File: src/rtl/hex_display_ctrl.sv
// hex_display_ctrl: hex seven-segment controller with handshake load, frame-aligned commit,
// static and multiplexed outputs, leading-zero blanking and per-digit blink.
module hex_display_ctrl #(
    parameter int DIGITS   = 8,
    parameter int CLK_HZ   = 50_000_000,
    parameter int SCAN_HZ  = 1000,
    parameter int BLINK_HZ = 2
) (
    input  logic                clk,
    input  logic                rst_n,
    input  logic                load_valid,
    output logic                load_ready,
    input  logic [4*DIGITS-1:0] load_data,
    input  logic                blank_lz_en,
    input  logic [DIGITS-1:0]   blink_mask,
    output logic [7*DIGITS-1:0] seg_par,
    output logic [6:0]          seg_scan,
    output logic [DIGITS-1:0]   an_n,
    output logic                blink_phase
);
    localparam int SCAN_DIV  = CLK_HZ / (SCAN_HZ * DIGITS);
    localparam int BLINK_DIV = CLK_HZ / (2 * BLINK_HZ);
    localparam int SW = $clog2(SCAN_DIV + 1);
    localparam int BW = $clog2(BLINK_DIV + 1);
    localparam int IW = $clog2(DIGITS);

    if (SCAN_DIV < 1 || BLINK_DIV < 1 || DIGITS < 2 || DIGITS > 16) begin : g_bad_cfg
        $error("hex_display_ctrl: invalid DIGITS or clock dividers");
    end

    typedef enum logic [1:0] {IDLE, PENDING, COMMIT} state_t;

    state_t              state, state_nx;
    logic [SW-1:0]       scan_cnt;
    logic [BW-1:0]       blink_cnt;
    logic [IW-1:0]       idx;
    logic [4*DIGITS-1:0] shadow, disp_reg;
    logic [7*DIGITS-1:0] seg_nx;
    logic                disp_vld, live, scan_tick, blink_tick, frame_end, nz;
    logic [3:0]          nib;

    function automatic logic [6:0] hex7(input logic [3:0] h);
        case (h)
            4'h0: hex7 = 7'b100_0000;
            4'h1: hex7 = 7'b111_1001;
            4'h2: hex7 = 7'b010_0100;
            4'h3: hex7 = 7'b011_0000;
            4'h4: hex7 = 7'b001_1001;
            4'h5: hex7 = 7'b001_0010;
            4'h6: hex7 = 7'b000_0010;
            4'h7: hex7 = 7'b111_1000;
            4'h8: hex7 = 7'b000_0000;
            4'h9: hex7 = 7'b001_0000;
            4'hA: hex7 = 7'b000_1000;
            4'hB: hex7 = 7'b000_0011;
            4'hC: hex7 = 7'b100_0110;
            4'hD: hex7 = 7'b010_0001;
            4'hE: hex7 = 7'b000_0110;
            default: hex7 = 7'b000_1110;
        endcase
    endfunction

    assign scan_tick  = scan_cnt == SW'(SCAN_DIV - 1);
    assign blink_tick = blink_cnt == BW'(BLINK_DIV - 1);
    assign frame_end  = scan_tick && idx == IW'(DIGITS - 1);
    // ready is held low until the first clock after reset release
    assign load_ready = live && state == IDLE;

    always_comb begin
        state_nx = state;
        case (state)
            IDLE:    state_nx = (load_valid && load_ready) ? PENDING : IDLE;
            PENDING: state_nx = frame_end ? COMMIT : PENDING;
            default: state_nx = IDLE;
        endcase
    end

    // Scan from the top digit down so nz means "some digit at or above k is nonzero"
    always_comb begin
        seg_nx = '1;
        nz     = 1'b0;
        nib    = '0;
        for (int k = DIGITS - 1; k >= 0; k--) begin
            nib = disp_reg[4*k +: 4];
            nz  = nz | (nib != 4'h0);
            seg_nx[7*k +: 7] = (!disp_vld || (blank_lz_en && !nz && k != 0) ||
                                (blink_mask[k] && blink_phase)) ? 7'h7F : hex7(nib);
        end
    end

    always_ff @(posedge clk or negedge rst_n) begin
        if (!rst_n) begin
            state       <= IDLE;
            live        <= 1'b0;
            scan_cnt    <= '0;
            blink_cnt   <= '0;
            idx         <= '0;
            blink_phase <= 1'b0;
            shadow      <= '0;
            disp_reg    <= '0;
            disp_vld    <= 1'b0;
            seg_par     <= '1;
            seg_scan    <= '1;
            an_n        <= '1;
        end else begin
            state       <= state_nx;
            live        <= 1'b1;
            scan_cnt    <= scan_tick ? '0 : scan_cnt + 1'b1;
            blink_cnt   <= blink_tick ? '0 : blink_cnt + 1'b1;
            blink_phase <= blink_phase ^ blink_tick;
            if (scan_tick)
                idx <= (idx == IW'(DIGITS - 1)) ? '0 : idx + 1'b1;
            if (load_valid && load_ready)
                shadow <= load_data;
            if (state == COMMIT) begin
                disp_reg <= shadow;
                disp_vld <= 1'b1;
            end
            seg_par  <= seg_nx;
            seg_scan <= seg_nx[7*int'(idx) +: 7];
            an_n     <= ~(DIGITS'(1) << idx);
        end
    end
endmodule

File: config.mk
export PLATFORM = asap7
export DESIGN_NAME = hex_display_ctrl
export DESIGN_NICKNAME = d
export VERILOG_FILES = /design/src/rtl/hex_display_ctrl.sv
export SDC_FILE = /design/constraint.sdc
export NUM_CORES = 1
export LEC_CHECK = 0
export ABC_AREA = 1
export BUFFER_PORTS_ARGS = -buffer_cell BUFx2_ASAP7_75t_R
export CAP_MARGIN = 5
export CORE_ASPECT_RATIO = 1.75
export CORE_UTILIZATION = 64
export CORNER = TC
export CTS_CLUSTER_SIZE = 20
export DETAILED_ROUTE_END_ITERATION = 12
export HOLD_SLACK_MARGIN = 5.0
export PLACE_DENSITY = 0.87
export SYNTH_ARGS = -nofsm -noshare
export SYNTH_HDL_FRONTEND = slang
export SYNTH_SLANG_ARGS = --single-unit
File: constraint.sdc
# times in ps, capacitances in fF
create_clock -name clk -period 640 [get_ports clk]
set_input_delay 32 -clock clk [delete_from_list [all_inputs] [get_ports clk]]
set_output_delay 32 -clock clk [all_outputs]
set_load 0.5 [all_outputs]
Word level (Yosys, flattened, before mapping)
Memory sizes are Yosys's and may differ from the RTL's.
Index checks and enable logic that the tools add are counted.
{"block": "word_totals", "reg_bits": 180, "latch_bits": 0, "mem_bits_rw": 0, "mem_bits_ro": 896, "inputBits": 44, "out_inout_bits": 73, "elab_cells": 102, "memories": 8}
{"block": "classes", "n_addsub": 3, "n_mul": 1, "div": 0, "n_lt_le_gt_ge": 0, "n_eq_ne": 5, "shift": 2, "n_mux": 14, "n_bitwise": 8, "n_reduce_logical": 49}
{"name": "(no name shown)", "words": 16, "width": 7, "rd": 1, "rd_clocked_by_memory_dff": 0, "wr": 0, "line_no": "43", "rtl": "case (h)"}
{"name": "(no name shown)", "words": 16, "width": 7, "rd": 1, "rd_clocked_by_memory_dff": 0, "wr": 0, "line_no": "43"}
{"name": "(no name shown)", "words": 16, "width": 7, "rd": 1, "rd_clocked_by_memory_dff": 0, "wr": 0, "line_no": "43"}
{"name": "(no name shown)", "words": 16, "width": 7, "rd": 1, "rd_clocked_by_memory_dff": 0, "wr": 0, "line_no": "43"}
{"name": "(no name shown)", "words": 16, "width": 7, "rd": 1, "rd_clocked_by_memory_dff": 0, "wr": 0, "line_no": "43"}
{"name": "(no name shown)", "words": 16, "width": 7, "rd": 1, "rd_clocked_by_memory_dff": 0, "wr": 0, "line_no": "43"}
{"name": "+2 memories"}
{"op": "$mux W7", "count": 8}
{"op": "$shiftx A56 B7 Y7", "count": 1}
{"op": "$reduce_bool A4 Y1", "count": 7}
{"op": "$add A24 B1 Y24 const B", "count": 1}
{"op": "$eq A24 B24 Y1 const B", "count": 1}
{"op": "$mux W24", "count": 1}
{"op": "$logic_and A1 B1 Y1", "count": 18}
{"op": "$logic_or A1 B1 Y1", "count": 15}
{"op": "$add A13 B1 Y13 const B", "count": 1}
{"op": "$eq A13 B13 Y1 const B", "count": 1}
{"op": "$mux W13", "count": 1}
{"op": "$logic_not A1 Y1", "count": 8}
{"op": "$not A8 Y8", "count": 1}
{"op": "$shl A1 B3 Y8 const A", "count": 1}
{"op": "$mul A3 B3 Y6 const A", "count": 1}
{"op": "$or A1 B1 Y1", "count": 6}
{"op": "$pmux W2 S2", "count": 1}
{"op": "$add A3 B1 Y3 const B", "count": 1}
{"op": "$eq A3 B3 Y1 const B", "count": 1}
{"op": "$mux W3", "count": 1}
{"op": "$eq A2 B1 Y1 const B", "count": 1}
{"op": "$eq A2 B2 Y1 const B", "count": 1}
{"op": "$logic_not A2 Y1", "count": 1}
{"op": "$mux W2", "count": 1}
{"op": "other kinds (2)", "count": 2}

Logic depth before layout (Yosys ltp)
Gate-level depths: netlist of run 1.
{"block": "depth", "ltp_word": 13, "ltp_mapped": 12, "ltp_nobuf": 11}

Least setup slack after synthesis of run 1
OpenSTA, ideal clock, no wires.
{"block": "synth_timing", "path_kind": "register -> register", "from": "register disp_reg[17]", "to": "register seg_scan[1]", "setup_ps": 28.6, "t_arrival_ps": 297.0, "required_ps": 611.4, "slack_ps": 314.5, "stages_incl_launch_ff": 10, "path_buffers": 1, "synth_period_minus_slack_ps": 325.5, "path_cell_list": "DFFASRHQNx1 AND2x2 AND3x1 INVx1 NOR3x1 AOI21x1 BUFx3 AOI21x1 NOR2x1 NAND3x1"}
{"block": "synth_via", "elab_chain_cells": 11, "elab_cells_between_ends": 27, "classes_between": "1 x shift; 4 x mux; 4 x bitwise; 17 x reduce/logical; 1 x memory"}
{"item": "start, declared", "line_no": "37", "rtl": "logic [4*DIGITS-1:0] shadow, disp_reg;"}
{"item": "start signal, assigned", "line_no": "116", "rtl": "disp_reg <= shadow;"}
{"item": "$reduce_bool A4 Y1", "line_no": "85", "rtl": "nz = nz | (nib != 4'h0);"}
{"item": "$or A1 B1 Y1 (4 in series)", "line_no": "85"}
{"item": "$logic_not A1 Y1", "line_no": "86", "rtl": "seg_nx[7*k +: 7] = (!disp_vld || (blank_lz_en && !nz && k != 0) ||"}
{"item": "$logic_and A1 B1 Y1", "line_no": "86"}
{"item": "$logic_or A1 B1 Y1 (2 in series)", "line_no": "86"}
{"item": "$mux W7", "line_no": "87", "rtl": "(blink_mask[k] && blink_phase)) ? 7'h7F : hex7(nib);"}
{"item": "$shiftx A56 B7 Y7 (*)", "line_no": "120", "rtl": "seg_scan <= seg_nx[7*int'(idx) +: 7];"}
{"item": "end signal, assigned", "line_no": "120"}
{"item": "end, declared", "line_no": "17", "rtl": "output logic [6:0] seg_scan,"}
Every way passes the cells marked *; elsewhere a longest branch is shown, timed or not.
A chain may end at the register's enable or synchronous reset.

Worst setup path after layout of run 1
{"block": "layout_timing", "from": "register disp_reg[27]", "to": "register seg_scan[4]"}
{"block": "layout_via", "elab_cells_between_ends": 39, "classes_between": "1 x shift; 6 x mux; 6 x bitwise; 25 x reduce/logical; 1 x memory"}
{"item": "$reduce_bool A4 Y1", "line_no": "85"}
{"item": "$or A1 B1 Y1 (5 in series)", "line_no": "85"}
{"item": "$logic_not A1 Y1", "line_no": "86"}
{"item": "$logic_and A1 B1 Y1", "line_no": "86"}
{"item": "$logic_or A1 B1 Y1 (2 in series)", "line_no": "86"}
{"item": "$mux W7", "line_no": "87"}
{"item": "net seg_nx[18]", "line_no": "38", "rtl": "logic [7*DIGITS-1:0] seg_nx;"}
{"item": "$shiftx A56 B7 Y7", "line_no": "120"}
The timed path passes the listed nets, and every way through them passes these cells.

==> results of run 1 <==
cell families (layout without fill, tap and decap cells):
group	Yosys count	in the layout
DFF	180	180
adders and majority gates	1	1
other	1	181
buffers and inverters	228	449
and+or+nand+nor	372	372
AOI/OAI and AO/OA	268	268
xor gates and xnor gates	19	19
cells in the final DEF, fill, tap and decap left out, types with 2 or more instances in the layout:
master,instances
AND2x2,24
AND3x1,42
AND4x1,4
AND5x1,3
AO21x1,115
AO32x1,4
AOI21x1,49
BUFx10,19
BUFx2,225
BUFx6f,3
DFFASRHQNx1,180
INVx1,185
INVx2,4
INVx4,5
INVx5,3
NAND2x1,96
NAND2x2,8
NAND3x1,8
NOR2x1,129
NOR2x2,3
NOR3x1,6
OA211x2,2
OA21x2,28
OAI21x1,59
OAI22x1,5
OR2x2,10
OR3x1,32
OR4x1,4
OR5x1,2
TIEHIx1,181
XOR2x2,18
area by class of cell:
type	instances	area, µm²
clock inverters	9	0.8165
multi-input cells	660	65.77
tie cells	181	7.917
well taps	146	4.257
inverters	189	8.325
fillers	1071	46.99
flip-flops and latches	180	68.23
repair buffers	228	16.90
clock buffers	23	4.301
worst register-to-register path, stage delays in order (launching register included):
cell and delay [ps]:
DFFASRHQNx1 99, NAND2x1 35, NOR2x1 24, NAND3x1 37, NOR3x1 45, AOI21x1 72, NAND2x1 27, NAND2x1 20
NAND3x1 12
how the worst max path moves through the flow:
stage | from | to | slack [ps] | cells after the start
after floorplan | disp_reg[17] | seg_scan[1] | 314 | 9
after global placement | disp_reg[30] | seg_scan[3] | 276 | 8
after detailed placement | disp_reg[27] | seg_scan[4] | 271 | 8
after CTS | disp_reg[27] | seg_scan[4] | 264 | 8
after global routing | disp_reg[27] | seg_scan[4] | 247 | 8
final | disp_reg[27] | seg_scan[4] | 260 | 8
stage by stage:
step / area [µm²] / total power [mW] / setup WS, ps / hold slack (ps)
5_1_grt: 176.5 / 0.7216 / 247.2 / 9.473
2_1_floorplan: 153.4 / 0.3808 / 314.5 / 5.332
3_3_place_gp: 163.5 / 0.3976 / 275.9 / 45.71
4_1_cts: 176.3 / 0.6996 / 264.2 / 5.138
3_5_place_dp: 163.5 / 0.3988 / 271.4 / 45.87
6_report: 176.5 / 0.7033 / 259.7 / 11.98
layer usage:
layer / part of all wire (%) / up-vias / track usage, %
M3: 59 / 591 / 29.24
M7: 0 / - / 0
M2: 29 / 5561 / 23.80
M5: 2.9 / 0 / 3.290
M4: 9.1 / 72 / 2.845
M1: - / 3994 / -
M6: 0 / 0 / 0
power by group:
part	internal, mW	leakage, nW	switching [mW]	total (mW)
clock network	0.144	7.30	0.124	0.268
logic	0.0659	106	0.0474	0.113
registers	0.294	31.5	0.0277	0.322
what timing repair did:
| item | in CTS | in global routing |
|---|---|---|
| hold endpoints to repair | 76 | 11 |
| hold buffers | 105 | 3 |
| setup buffers | 0 | 0 |
synthesized netlist by cell type (all sizes together), types with 3 or more instances:
| library cell | number |
|---|---|
| AOI21 | 49 |
| OR4 | 4 |
| NAND3 | 8 |
| BUF | 39 |
| OR3 | 32 |
| NAND2 | 104 |
| AND4 | 4 |
| NOR3 | 7 |
| XOR2 | 18 |
| OR2 | 10 |
| AND5 | 3 |
| AO21 | 115 |
| OA21 | 28 |
| AO32 | 4 |
| AND3 | 42 |
| INV | 189 |
| DFFASRHQN | 180 |
| AND2 | 24 |
| OAI21 | 59 |
| NOR2 | 132 |
| OAI22 | 5 |
==> summary.md, run 1 <==
| Metric | Value |
|---|---|
| Status | finished clean |
| Clock Latency Late Sink | 88 ps |
| Fin cells | 1616 |
| GRT overflow | 0 |
| Simple-Gate Fraction of Synth Area | 23.82% |
| Critical path's top delay family | simple AND/OR/NAND/NOR gates |
| Worst path cell trace | NAND2x1, NOR2x1, NAND3x1, NOR3x1, AOI21x1, NAND2x1, NAND2x1, NAND3x1 |
| Highest clock rate | 2630 MHz |
| XOR/XNOR share of the synthesized area | 2.093% |
| Yosys reg bits | 180 |
| Reg2Reg Depth | 8 |
| HP Class | input port to async pin |
| Via count | 10220 |
| Root buffer selected by CTS | BUFx4 |
| RSZ-0062 raised after global routing | no |
| Ys async rst share | 100.0% |
| Final period util | 59.42% |
| Unique masters post-synth | 40 |
| Max FFs per register | 56 |
| CTS tree | done |
| Leakage | 144.7 nW |
| DRC | 0 |
| Die height | 21.95 µm |
| CTS sink cnt | 180 |
| Avg Vias per Cell | 6.323 |
| Max-slew violation count | 0 |
| PwrDens | 3984 nW/µm² |
| CTS Buf Count | 17 |
| Adder-cell share of the synthesized area | 0.09014% |
| DRT Wirelength | 2839 µm |
| Worst EP arrival | 457 ps |
| Largest cells by area after synthesis | DFFASRHQNx1 (47%), NOR2x1 (7.8%), AO21x1 (6.9%) |
| Crit-path max cell delay | 99 ps |
| Layout area overhead | 21.26% |
| Core area | 223.5 µm² |
| Buffers and inverters on the worst path | 0 |
| N_diodes | 0 |
| Die area | 294.1 µm² |
| Global-route wire length before repair | 4641 µm |
| Seq/Total Area, Yosys | 46.87% |
| Row count | 73 |
| Largest family of logic cells by synthesized area | simple AND/OR/NAND/NOR gates |
| Layout cell share with drive strength beyond 1 | 24.63% |
| # port buffers | 116 |
| Flop-to-flop setup slack | 260 ps |
| Synth warnings | 1 |
| Highest net fanout along the worst path | 12 |
| Crit-path most repeated cell | NAND2x1 |
| Clock skew | 7.303 ps |
| Post-cts sizing count | 0 |
| Top cell type's share of synthesized area | 46.87% |
| Nets | 1501 |
| Clock transition at path regs | 17 ps |
| Routed Antenna Nets | 0 |
| Critical path class | flip-flop to flip-flop |
| Chip width | 13.40 µm |
| Dpl hpwl | 2138 µm |
| WL M4 | 259 µm |
| Top FF cell, synth | DFFASRHQNx1 |
| DR WL/cell | 1.757 µm |
| Worst reg2reg path startpoint | disp_reg[27] |
| Initial Util | 65.13% |
| Htree depth | 4 |
| DR pass1 iterations | 4 |
| Worst VDD drop | 1.622 mV |
| Largest net degree at the start of global routing | 84 |
| Final Hold Fails | 0 |
| Global Route Usage Sum | 12.27% |
| Wire length on M3 | 1668 µm |
| Max-cap viol count | 0 |
| Final setup fails | 0 |
| Post-synthesis compound-gate area fraction | 19.18% |
| # IOs | 117 |
| Syn avg cell area | 0.1362 µm² |
| Rel. slew slack | 23.04% |
| R2R Path End | seg_scan[4] |
| Vias in the first global route | 9636 |
| Syn Inst Count | 1069 |
| Syn Std Cell Area | 145.6 µm² |
| Final min period | 380.3 ps |
| Routability cong. | 0.5594 |
| CTS max path bufs | 2 |
| CP required | 717 ps |
| Critical path capture point type | flip-flop |
| Slew @ Worst Pin | 246.3 ps |
| Crit-path slowest cell | DFFASRHQNx1 |
| Setup_tns | 0 ps |
| CP Launch Type | flip-flop |
| Leading area contributor after synthesis | DFFASRHQNx1 |
| 1st-iter DRT viols | 150 |
| M2 WL | 829 µm |
| Placed cells | 1476 |
| Utilization after layout | 78.98% |
Power figures use the tool's default switching activity.
==> inputs of run 2 (changes only) <==
--- a/config.mk
+++ b/config.mk
@@ -9,12 +9,12 @@
 export BUFFER_PORTS_ARGS = -buffer_cell BUFx2_ASAP7_75t_R
 export CAP_MARGIN = 5
 export CORE_ASPECT_RATIO = 1.75
-export CORE_UTILIZATION = 64
+export CORE_UTILIZATION = 54
 export CORNER = TC
 export CTS_CLUSTER_SIZE = 20
 export DETAILED_ROUTE_END_ITERATION = 12
 export HOLD_SLACK_MARGIN = 5.0
-export PLACE_DENSITY = 0.87
+export PLACE_DENSITY = 0.79
 export SYNTH_ARGS = -nofsm -noshare
 export SYNTH_HDL_FRONTEND = slang
 export SYNTH_SLANG_ARGS = --single-unit
==> constraint.sdc (replaced) <==
# times in ps, capacitances in fF
create_clock -name clk -period 310 [get_ports clk]
set_input_delay 15.5 -clock clk [delete_from_list [all_inputs] [get_ports clk]]
set_output_delay 15.5 -clock clk [all_outputs]
set_load 0.5 [all_outputs]
==> run 2 against run 1 <==
Net effect: power up 130%; register-to-register slack worse by 260 ps; first-iteration DRC count rose by 70%; cell count increased by 7.4%.
==> summary.md, run 2 (synthesis gave the netlist of run 1 again) <==
| Metric | Value |
|---|---|
| Status | finished clean |
| Final setup fails | 0 (unchanged) |
| Clock skew | 8.347 ps (+1.044 ps) |
| Avg Vias per Cell | 6.216 (-1.7%) |
| Critical path capture point type | flip-flop |
| Fillers | 1310 (+22%) |
| GRT overflow | 0 (unchanged) |
| WL M4 | 287 µm (+11%) |
| Highest net fanout along the worst path | 4 (-8) |
| Worst VDD drop | 4.863 mV (+200%) |
| 1st-iter DRT viols | 255 (+70%) |
| DR pass1 iterations | 4 (unchanged) |
| Reg area | 68.23 µm² (unchanged) |
| Max FFs per register | 56 (unchanged) |
| Layout area overhead | 30.03% |
| Final Hold Fails | 0 (unchanged) |
| Routability cong. | 0.5803 (+3.7%) |
| Total power | 1.639 mW (+130%) |
| HP Class | input port to flip-flop |
| Routed Antenna Nets | 0 (unchanged) |
| DR WL/cell | 1.780 µm (+1.3%) |
| Placed cells | 1556 (+5.4%) |
| Final min period | 306.8 ps (-73.52 ps) |
| CTS sink cnt | 180 (unchanged) |
| Via count | 10780 (+5.5%) |
| Max-cap viol count | 0 (unchanged) |
| Clock Latency Late Sink | 82 ps (-6 ps) |
| Initial Util | 54.50% (-11 points) |
| Global-route wire length before repair | 4891 µm (+5.4%) |
| CTS Buf Count | 17 (unchanged) |
| PwrDens | 8659 nW/µm² (+120%) |
| Wire length on M3 | 1769 µm (+6.1%) |
| Clock transition at path regs | 15 ps (-2 ps) |
| Dpl hpwl | 2319 µm (+8.5%) |
| Slew @ Worst Pin | 246.1 ps (-0.2057 ps) |
| Worst setup margin | 3.232 ps (-256.5 ps) |
| CTS max path bufs | 2 (unchanged) |
| RSZ-0062 raised after global routing | yes |
| Utilization after layout | 70.86% (-8.1 points) |
| Rel. slew slack | 23.11% (+0.064 points) |
| Htree depth | 4 (unchanged) |
| Critical path class | flip-flop to flip-flop |
| Max-slew violation count | 0 (unchanged) |
| Die area | 341.8 µm² (+16%) |
| Largest net degree at the start of global routing | 66 (-21%) |
| Multi-input gate area | 66.30 µm² (+0.80%) |
| Nets | 1606 (+7.0%) |
| Root buffer selected by CTS | BUFx8 |
| Global Route Usage Sum | 11.14% (-1.1 points) |
| Layout cell share with drive strength beyond 1 | 30.54% (+5.9 points) |
| Most common cell after layout, fill and taps aside | BUFx2 |
| Final period util | 98.96% (+40 points) |
| Highest clock rate | 3260 MHz (+24%) |
| CTS tree | done |
| DRT Wirelength | 3088 µm (+8.8%) |
| DRC | 0 (unchanged) |
| CP Launch Type | flip-flop |
| Worst EP arrival | 364 ps (-93 ps) |
| Fin cells | 1735 (+7.4%) |
| Pre-CTS setup slack | 1.962 ps (-269.4 ps) |
| Chip width | 14.41 µm (+7.5%) |
| Core area | 267.1 µm² (+20%) |
| Row count | 80 (+9.6%) |
| CP required | 367 ps (-350 ps) |
| # IOs | 117 (unchanged) |
| Die height | 23.72 µm (+8.1%) |
| M2 WL | 964 µm (+16%) |
| Leakage | 167.5 nW (+16%) |
| Most frequent cells in the layout | BUFx2 (248), TIEHIx1 (181), DFFASRHQNx1 (180) |
| N_diodes | 0 (unchanged) |
| Vias in the first global route | 10040 (+4.2%) |
| # port buffers | 116 (unchanged) |
[run 2: cell types whose count changed in the layout (fill, tap and decap cells not counted), moves of 5 or more]
cell	before	now
BUFx6f	3	8
INVx2	4	9
BUFx2	225	248
BUFx10	19	2
BUFx16f	0	16
INVx1	185	179
BUFx3	1	76
[run 2: worst max-delay path: stages, from the launching register on]
cell and delay, ps:
DFFASRHQNx1 77, BUFx3 29, OA21x2 30, INVx2 12
NOR2x1 16, AOI21x1 18, NAND2x1 17, AOI21x1 18
NOR2x1 14, NAND2x1 16, NOR2x1 18, NAND3x1 17
[run 2: through the flow]
stage          setup TNS (ps)  hold slack, ps  cell area (µm²)
2_1_floorplan          -1.088          -11.17            153.6
3_3_place_gp                0           33.29            169.9
3_5_place_dp                0           33.59            169.9
4_1_cts                -2.732           5.244            187.3
5_1_grt                -22.38           4.880            189.3
6_report                    0           6.616            189.3
[run 2: power breakdown]
group	total, mW	internal (mW)	leakage [nW]	switching [mW]
registers	0.667	0.608	31.5	0.0584
clock network	0.730	0.418	10.8	0.312
logic	0.242	0.142	125	0.0994
total	1.64	1.17	167	0.470
[run 2: worst paths after layout]
check / startpoint / to / slack, ps / depth (start not counted)
worst max-delay path: disp_reg[25] / seg_scan[3] / 3 / 11
worst min-delay path: load_data[26] / shadow[26] / 7 / 5
worst max register to register: disp_reg[25] / seg_scan[3] / 3 / 11
worst min register to register: blink_cnt[20] / blink_cnt[20] / 60 / 1
max in group asynchronous: rst_n / seg_par[42] / 122 / 6
min in group asynchronous: rst_n / shadow[19] / 26 / 6
[run 2: what timing repair did]
action | CTS | global route
resized for setup | 0 | 12
hold buffers | 127 | 6
endpoints found under the hold margin | 127 | 6
setup buffers | 3 | 11
pin swaps | 7 | 12
setup endpoints to repair | 12 | 14
[run 2: final cells by class]
type / instances / share of cell area (%)
clock buffers: 19 / 3.020
clock inverters: 13 / 1.063
inverters: 189 / 4.452
multi-input cells: 660 / 35.03
flip-flops and latches: 180 / 36.05
well taps: 160 / 2.465
tie cells: 181 / 4.183
repair buffers: 333 / 13.74
[run 2: routing by layer]
layer | vias up | track usage [%] | part of all wire, %
M3 | 618 | 26.03 | 57
M4 | 73 | 2.591 | 9.3
M2 | 5890 | 22.50 | 31
M5 | 0 | 2.779 | 2.1
M7 | - | 0 | 0
M1 | 4203 | - | -
M6 | 0 | 0 | 0
==> inputs of run 3 (changes only) <==
--- a/config.mk
+++ b/config.mk
@@ -8,7 +8,6 @@
 export ABC_AREA = 1
 export BUFFER_PORTS_ARGS = -buffer_cell BUFx2_ASAP7_75t_R
 export CAP_MARGIN = 5
-export CORE_ASPECT_RATIO = 1.75
 export CORE_UTILIZATION = 54
 export CORNER = TC
 export CTS_CLUSTER_SIZE = 20
==> run 3 against run 2 <==
Net effect: setup slack better by 0.28 ps; sequential share of layout area up 0.33 points; fmax is essentially flat; flip-flop and latch count is the same; non-clock buffer count grew 21; wire length down 1.1%; critical path depth is 2 lower; die area shrank 0.76%; sequential power decreased by 0.6%; count of clock-buffer cells in the layout is 2 lower; combinational power about the same; cell count decreased by 1.1%.
==> summary.md, run 3 (synthesis gave the netlist of run 1 again) <==
| Metric | Value |
|---|---|
| PwrDens | 7810 nW/µm² (-9.8%) |
| Critical path capture point type | flip-flop |
| Most common cell after layout, fill and taps aside | BUFx2 |
| Worst path cell trace | INVx1, NAND2x1, OA21x2, OR3x1, AOI21x1, NOR2x1, AOI21x1, AOI21x1, NAND2x1 |
| Placed cells | 1522 (-2.2%) |
| Final min period | 306.5 ps (-0.2798 ps) |
| # port buffers | 116 (unchanged) |
| Wire length on M3 | 1576 µm (-11%) |
| CP Launch Type | flip-flop |
| DR WL/cell | 1.779 µm (about the same) |
| DRT Wirelength | 3053 µm (-1.1%) |
| Worst setup margin | 3.512 ps (+0.2798 ps) |
| M4 Usage GRT | 2.441% (-0.15 points) |
| Avg Vias per Cell | 6.364 (+2.4%) |
| Utilization after layout | 70.77% (-0.092 points) |
| RSZ-0062 raised after global routing | yes |
| Logic pwr share | 16.7% (+1.9 points) |
| Routed Antenna Nets | 0 (unchanged) |
| HP Class | input port to flip-flop |
| Highest clock rate | 3263 MHz (about the same) |
| CTS tree | done |
| DRC | 0 (unchanged) |
| 1st-iter DRT viols | 260 (+2.0%) |
| Max-cap viol count | 0 (unchanged) |
| Htree depth | 4 (unchanged) |
| Busiest grt layer | M2 |
| Design area | 187.6 µm² (-0.89%) |
| CTS max path bufs | 2 (unchanged) |
| Final period util | 98.87% (about the same) |
| Rel. slew slack | 35.72% (+13 points) |
| Row count | 60 (-25%) |
| Slew @ Worst Pin | 205.7 ps (-40.38 ps) |
| Critical path class | flip-flop to flip-flop |
| Routability cong. | 0.6036 (+4.0%) |
| Crit-path max cell delay | 77 ps (about the same) |
| DR pass1 iterations | 3 (-1) |
| Highest net fanout along the worst path | 5 (+1) |
| Status | finished clean |
| Global Route Usage Sum | 11.18% (+0.034 points) |
| Clk network pwr share | 38.1% (-6.5 points) |
| Final setup fails | 0 (unchanged) |
| P_int | 1.009 mW (-14%) |
| Clock Latency Late Sink | 88 ps (+6 ps) |
| CTS sink cnt | 180 (unchanged) |
| Buffers and inverters on the worst path | 1 (-1) |
| GR Layer Usage M2 | 26.74% (+4.2 points) |
| Crit-path most repeated cell | AOI21x1 |
| Worst EP arrival | 372 ps (+8 ps) |
| Initial Util | 54.92% (+0.42 points) |
| Sw frac | 31.15% (+2.5 points) |
| Chip width | 18.42 µm (+28%) |
| Critical path's top delay family | simple AND/OR/NAND/NOR gates |
| Global Route M3 Usage | 23.01% (-3.0 points) |
| Die height | 18.42 µm (-22%) |
| Seq pwr share | 45.2% (+4.5 points) |
| Layout area overhead | 28.87% |
| Crit-path slowest cell | DFFASRHQNx1 |
| CTS Buf Count | 17 (unchanged) |
| Fillers | 1335 (+1.9%) |
| Dpl hpwl | 2288 µm (-1.4%) |
| Clock transition at path regs | 18 ps (+3 ps) |
| Fin cells | 1716 (-1.1%) |
| CP required | 375 ps (+8 ps) |
| Max-slew violation count | 0 (unchanged) |
| GRT overflow | 0 (unchanged) |
| Via count | 10920 (+1.3%) |
| Worst VDD drop | 4.051 mV (-17%) |
| Final Hold Fails | 0 (unchanged) |
| Clock skew | 7.288 ps (-1.059 ps) |
| Core area | 265.1 µm² (-0.76%) |
| Largest net degree at the start of global routing | 66 (unchanged) |
| # IOs | 117 (unchanged) |
| Placed Area | 169.2 µm² (-0.41%) |
| Pre-CTS setup slack | 2.065 ps (+0.1025 ps) |
| WL M4 | 307 µm (+7.0%) |
| Max FFs per register | 56 (unchanged) |
| Leakage | 164.6 nW (-1.7%) |
| Global-route wire length before repair | 4990 µm (+2.0%) |
| M2 WL | 1084 µm (+12%) |
| Root buffer selected by CTS | BUFx4 |
| Most frequent cells in the layout | BUFx2 (265), INVx1 (182), TIEHIx1 (181) |
| Switching pwr | 456.3 µW (-3.0%) |
| Die area | 339.2 µm² (-0.76%) |
| Layout cell share with drive strength beyond 1 | 31.02% (+0.48 points) |
| Vias in the first global route | 10140 (+0.99%) |
| Nets | 1627 (+1.3%) |
| N_diodes | 0 (unchanged) |
-- run 3: worst paths after layout --
| kind | start | to | slack, ps | cells after the start |
|---|---|---|---|---|
| max | disp_reg[20] | seg_scan[5] | 4 | 9 |
| min | blink_mask[4] | seg_par[32] | 10 | 4 |
| max reg2reg | disp_reg[20] | seg_scan[5] | 4 | 9 |
| min reg2reg | blink_cnt[20] | blink_cnt[20] | 61 | 1 |
| max in group asynchronous | rst_n | seg_par[2] | 109 | 7 |
| min in group asynchronous | rst_n | blink_cnt[6] | 17 | 6 |
-- run 3: final cells by class --
cell class | instances | area [µm²] | area share [%]
clock buffers | 17 | 3.368 | 1.795
clock inverters | 15 | 2.858 | 1.523
inverters | 189 | 8.384 | 4.469
multi-input cells | 660 | 65.96 | 35.16
flip-flops and latches | 180 | 68.23 | 36.37
well taps | 120 | 3.499 | 1.865
tie cells | 181 | 7.917 | 4.220
repair buffers | 354 | 27.37 | 14.59
-- run 3: power groups by stage --
stage                     Combinational, mW  Sequential (mW)  Clock [mW]
after global placement                0.150            0.677           0
after CTS                             0.240            0.663       0.561
after global routing                  0.258            0.667       0.579
after floorplan                       0.117            0.669           0
after detailed placement              0.153            0.677           0
final                                 0.244            0.663       0.558
-- run 3: timing repair --
action                     in CTS  in global routing
pin swaps                       0                 17
hold endpoints to repair      218                  0
setup endpoints to repair       2                 10
setup buffers                   2                 10
gates resized for setup         0                  5
hold buffers                  150                  0
-- run 3: worst min-delay path, stage by stage --
cell and delay (ps):
BUFx2 15, BUFx2 19, AO21x1 26, OR3x1 33
-- run 3: layer usage --
metal	part of all wire [%]	vias up
M7	0.20	-
M6	0	2
M5	2.5	2
M4	10	80
M3	52	646
M2	36	5944
M1	-	4246
-- run 3: through the flow --
step / setup TNS (ps) / power, mW / hold slack [ps]
2_1_floorplan: -1.088 / 0.7861 / -11.17
3_3_place_gp: 0 / 0.8268 / 33.38
3_5_place_dp: 0 / 0.8295 / 34.57
4_1_cts: 0 / 1.463 / 6.484
5_1_grt: -5.683 / 1.504 / 5.446
6_report: 0 / 1.465 / 9.648
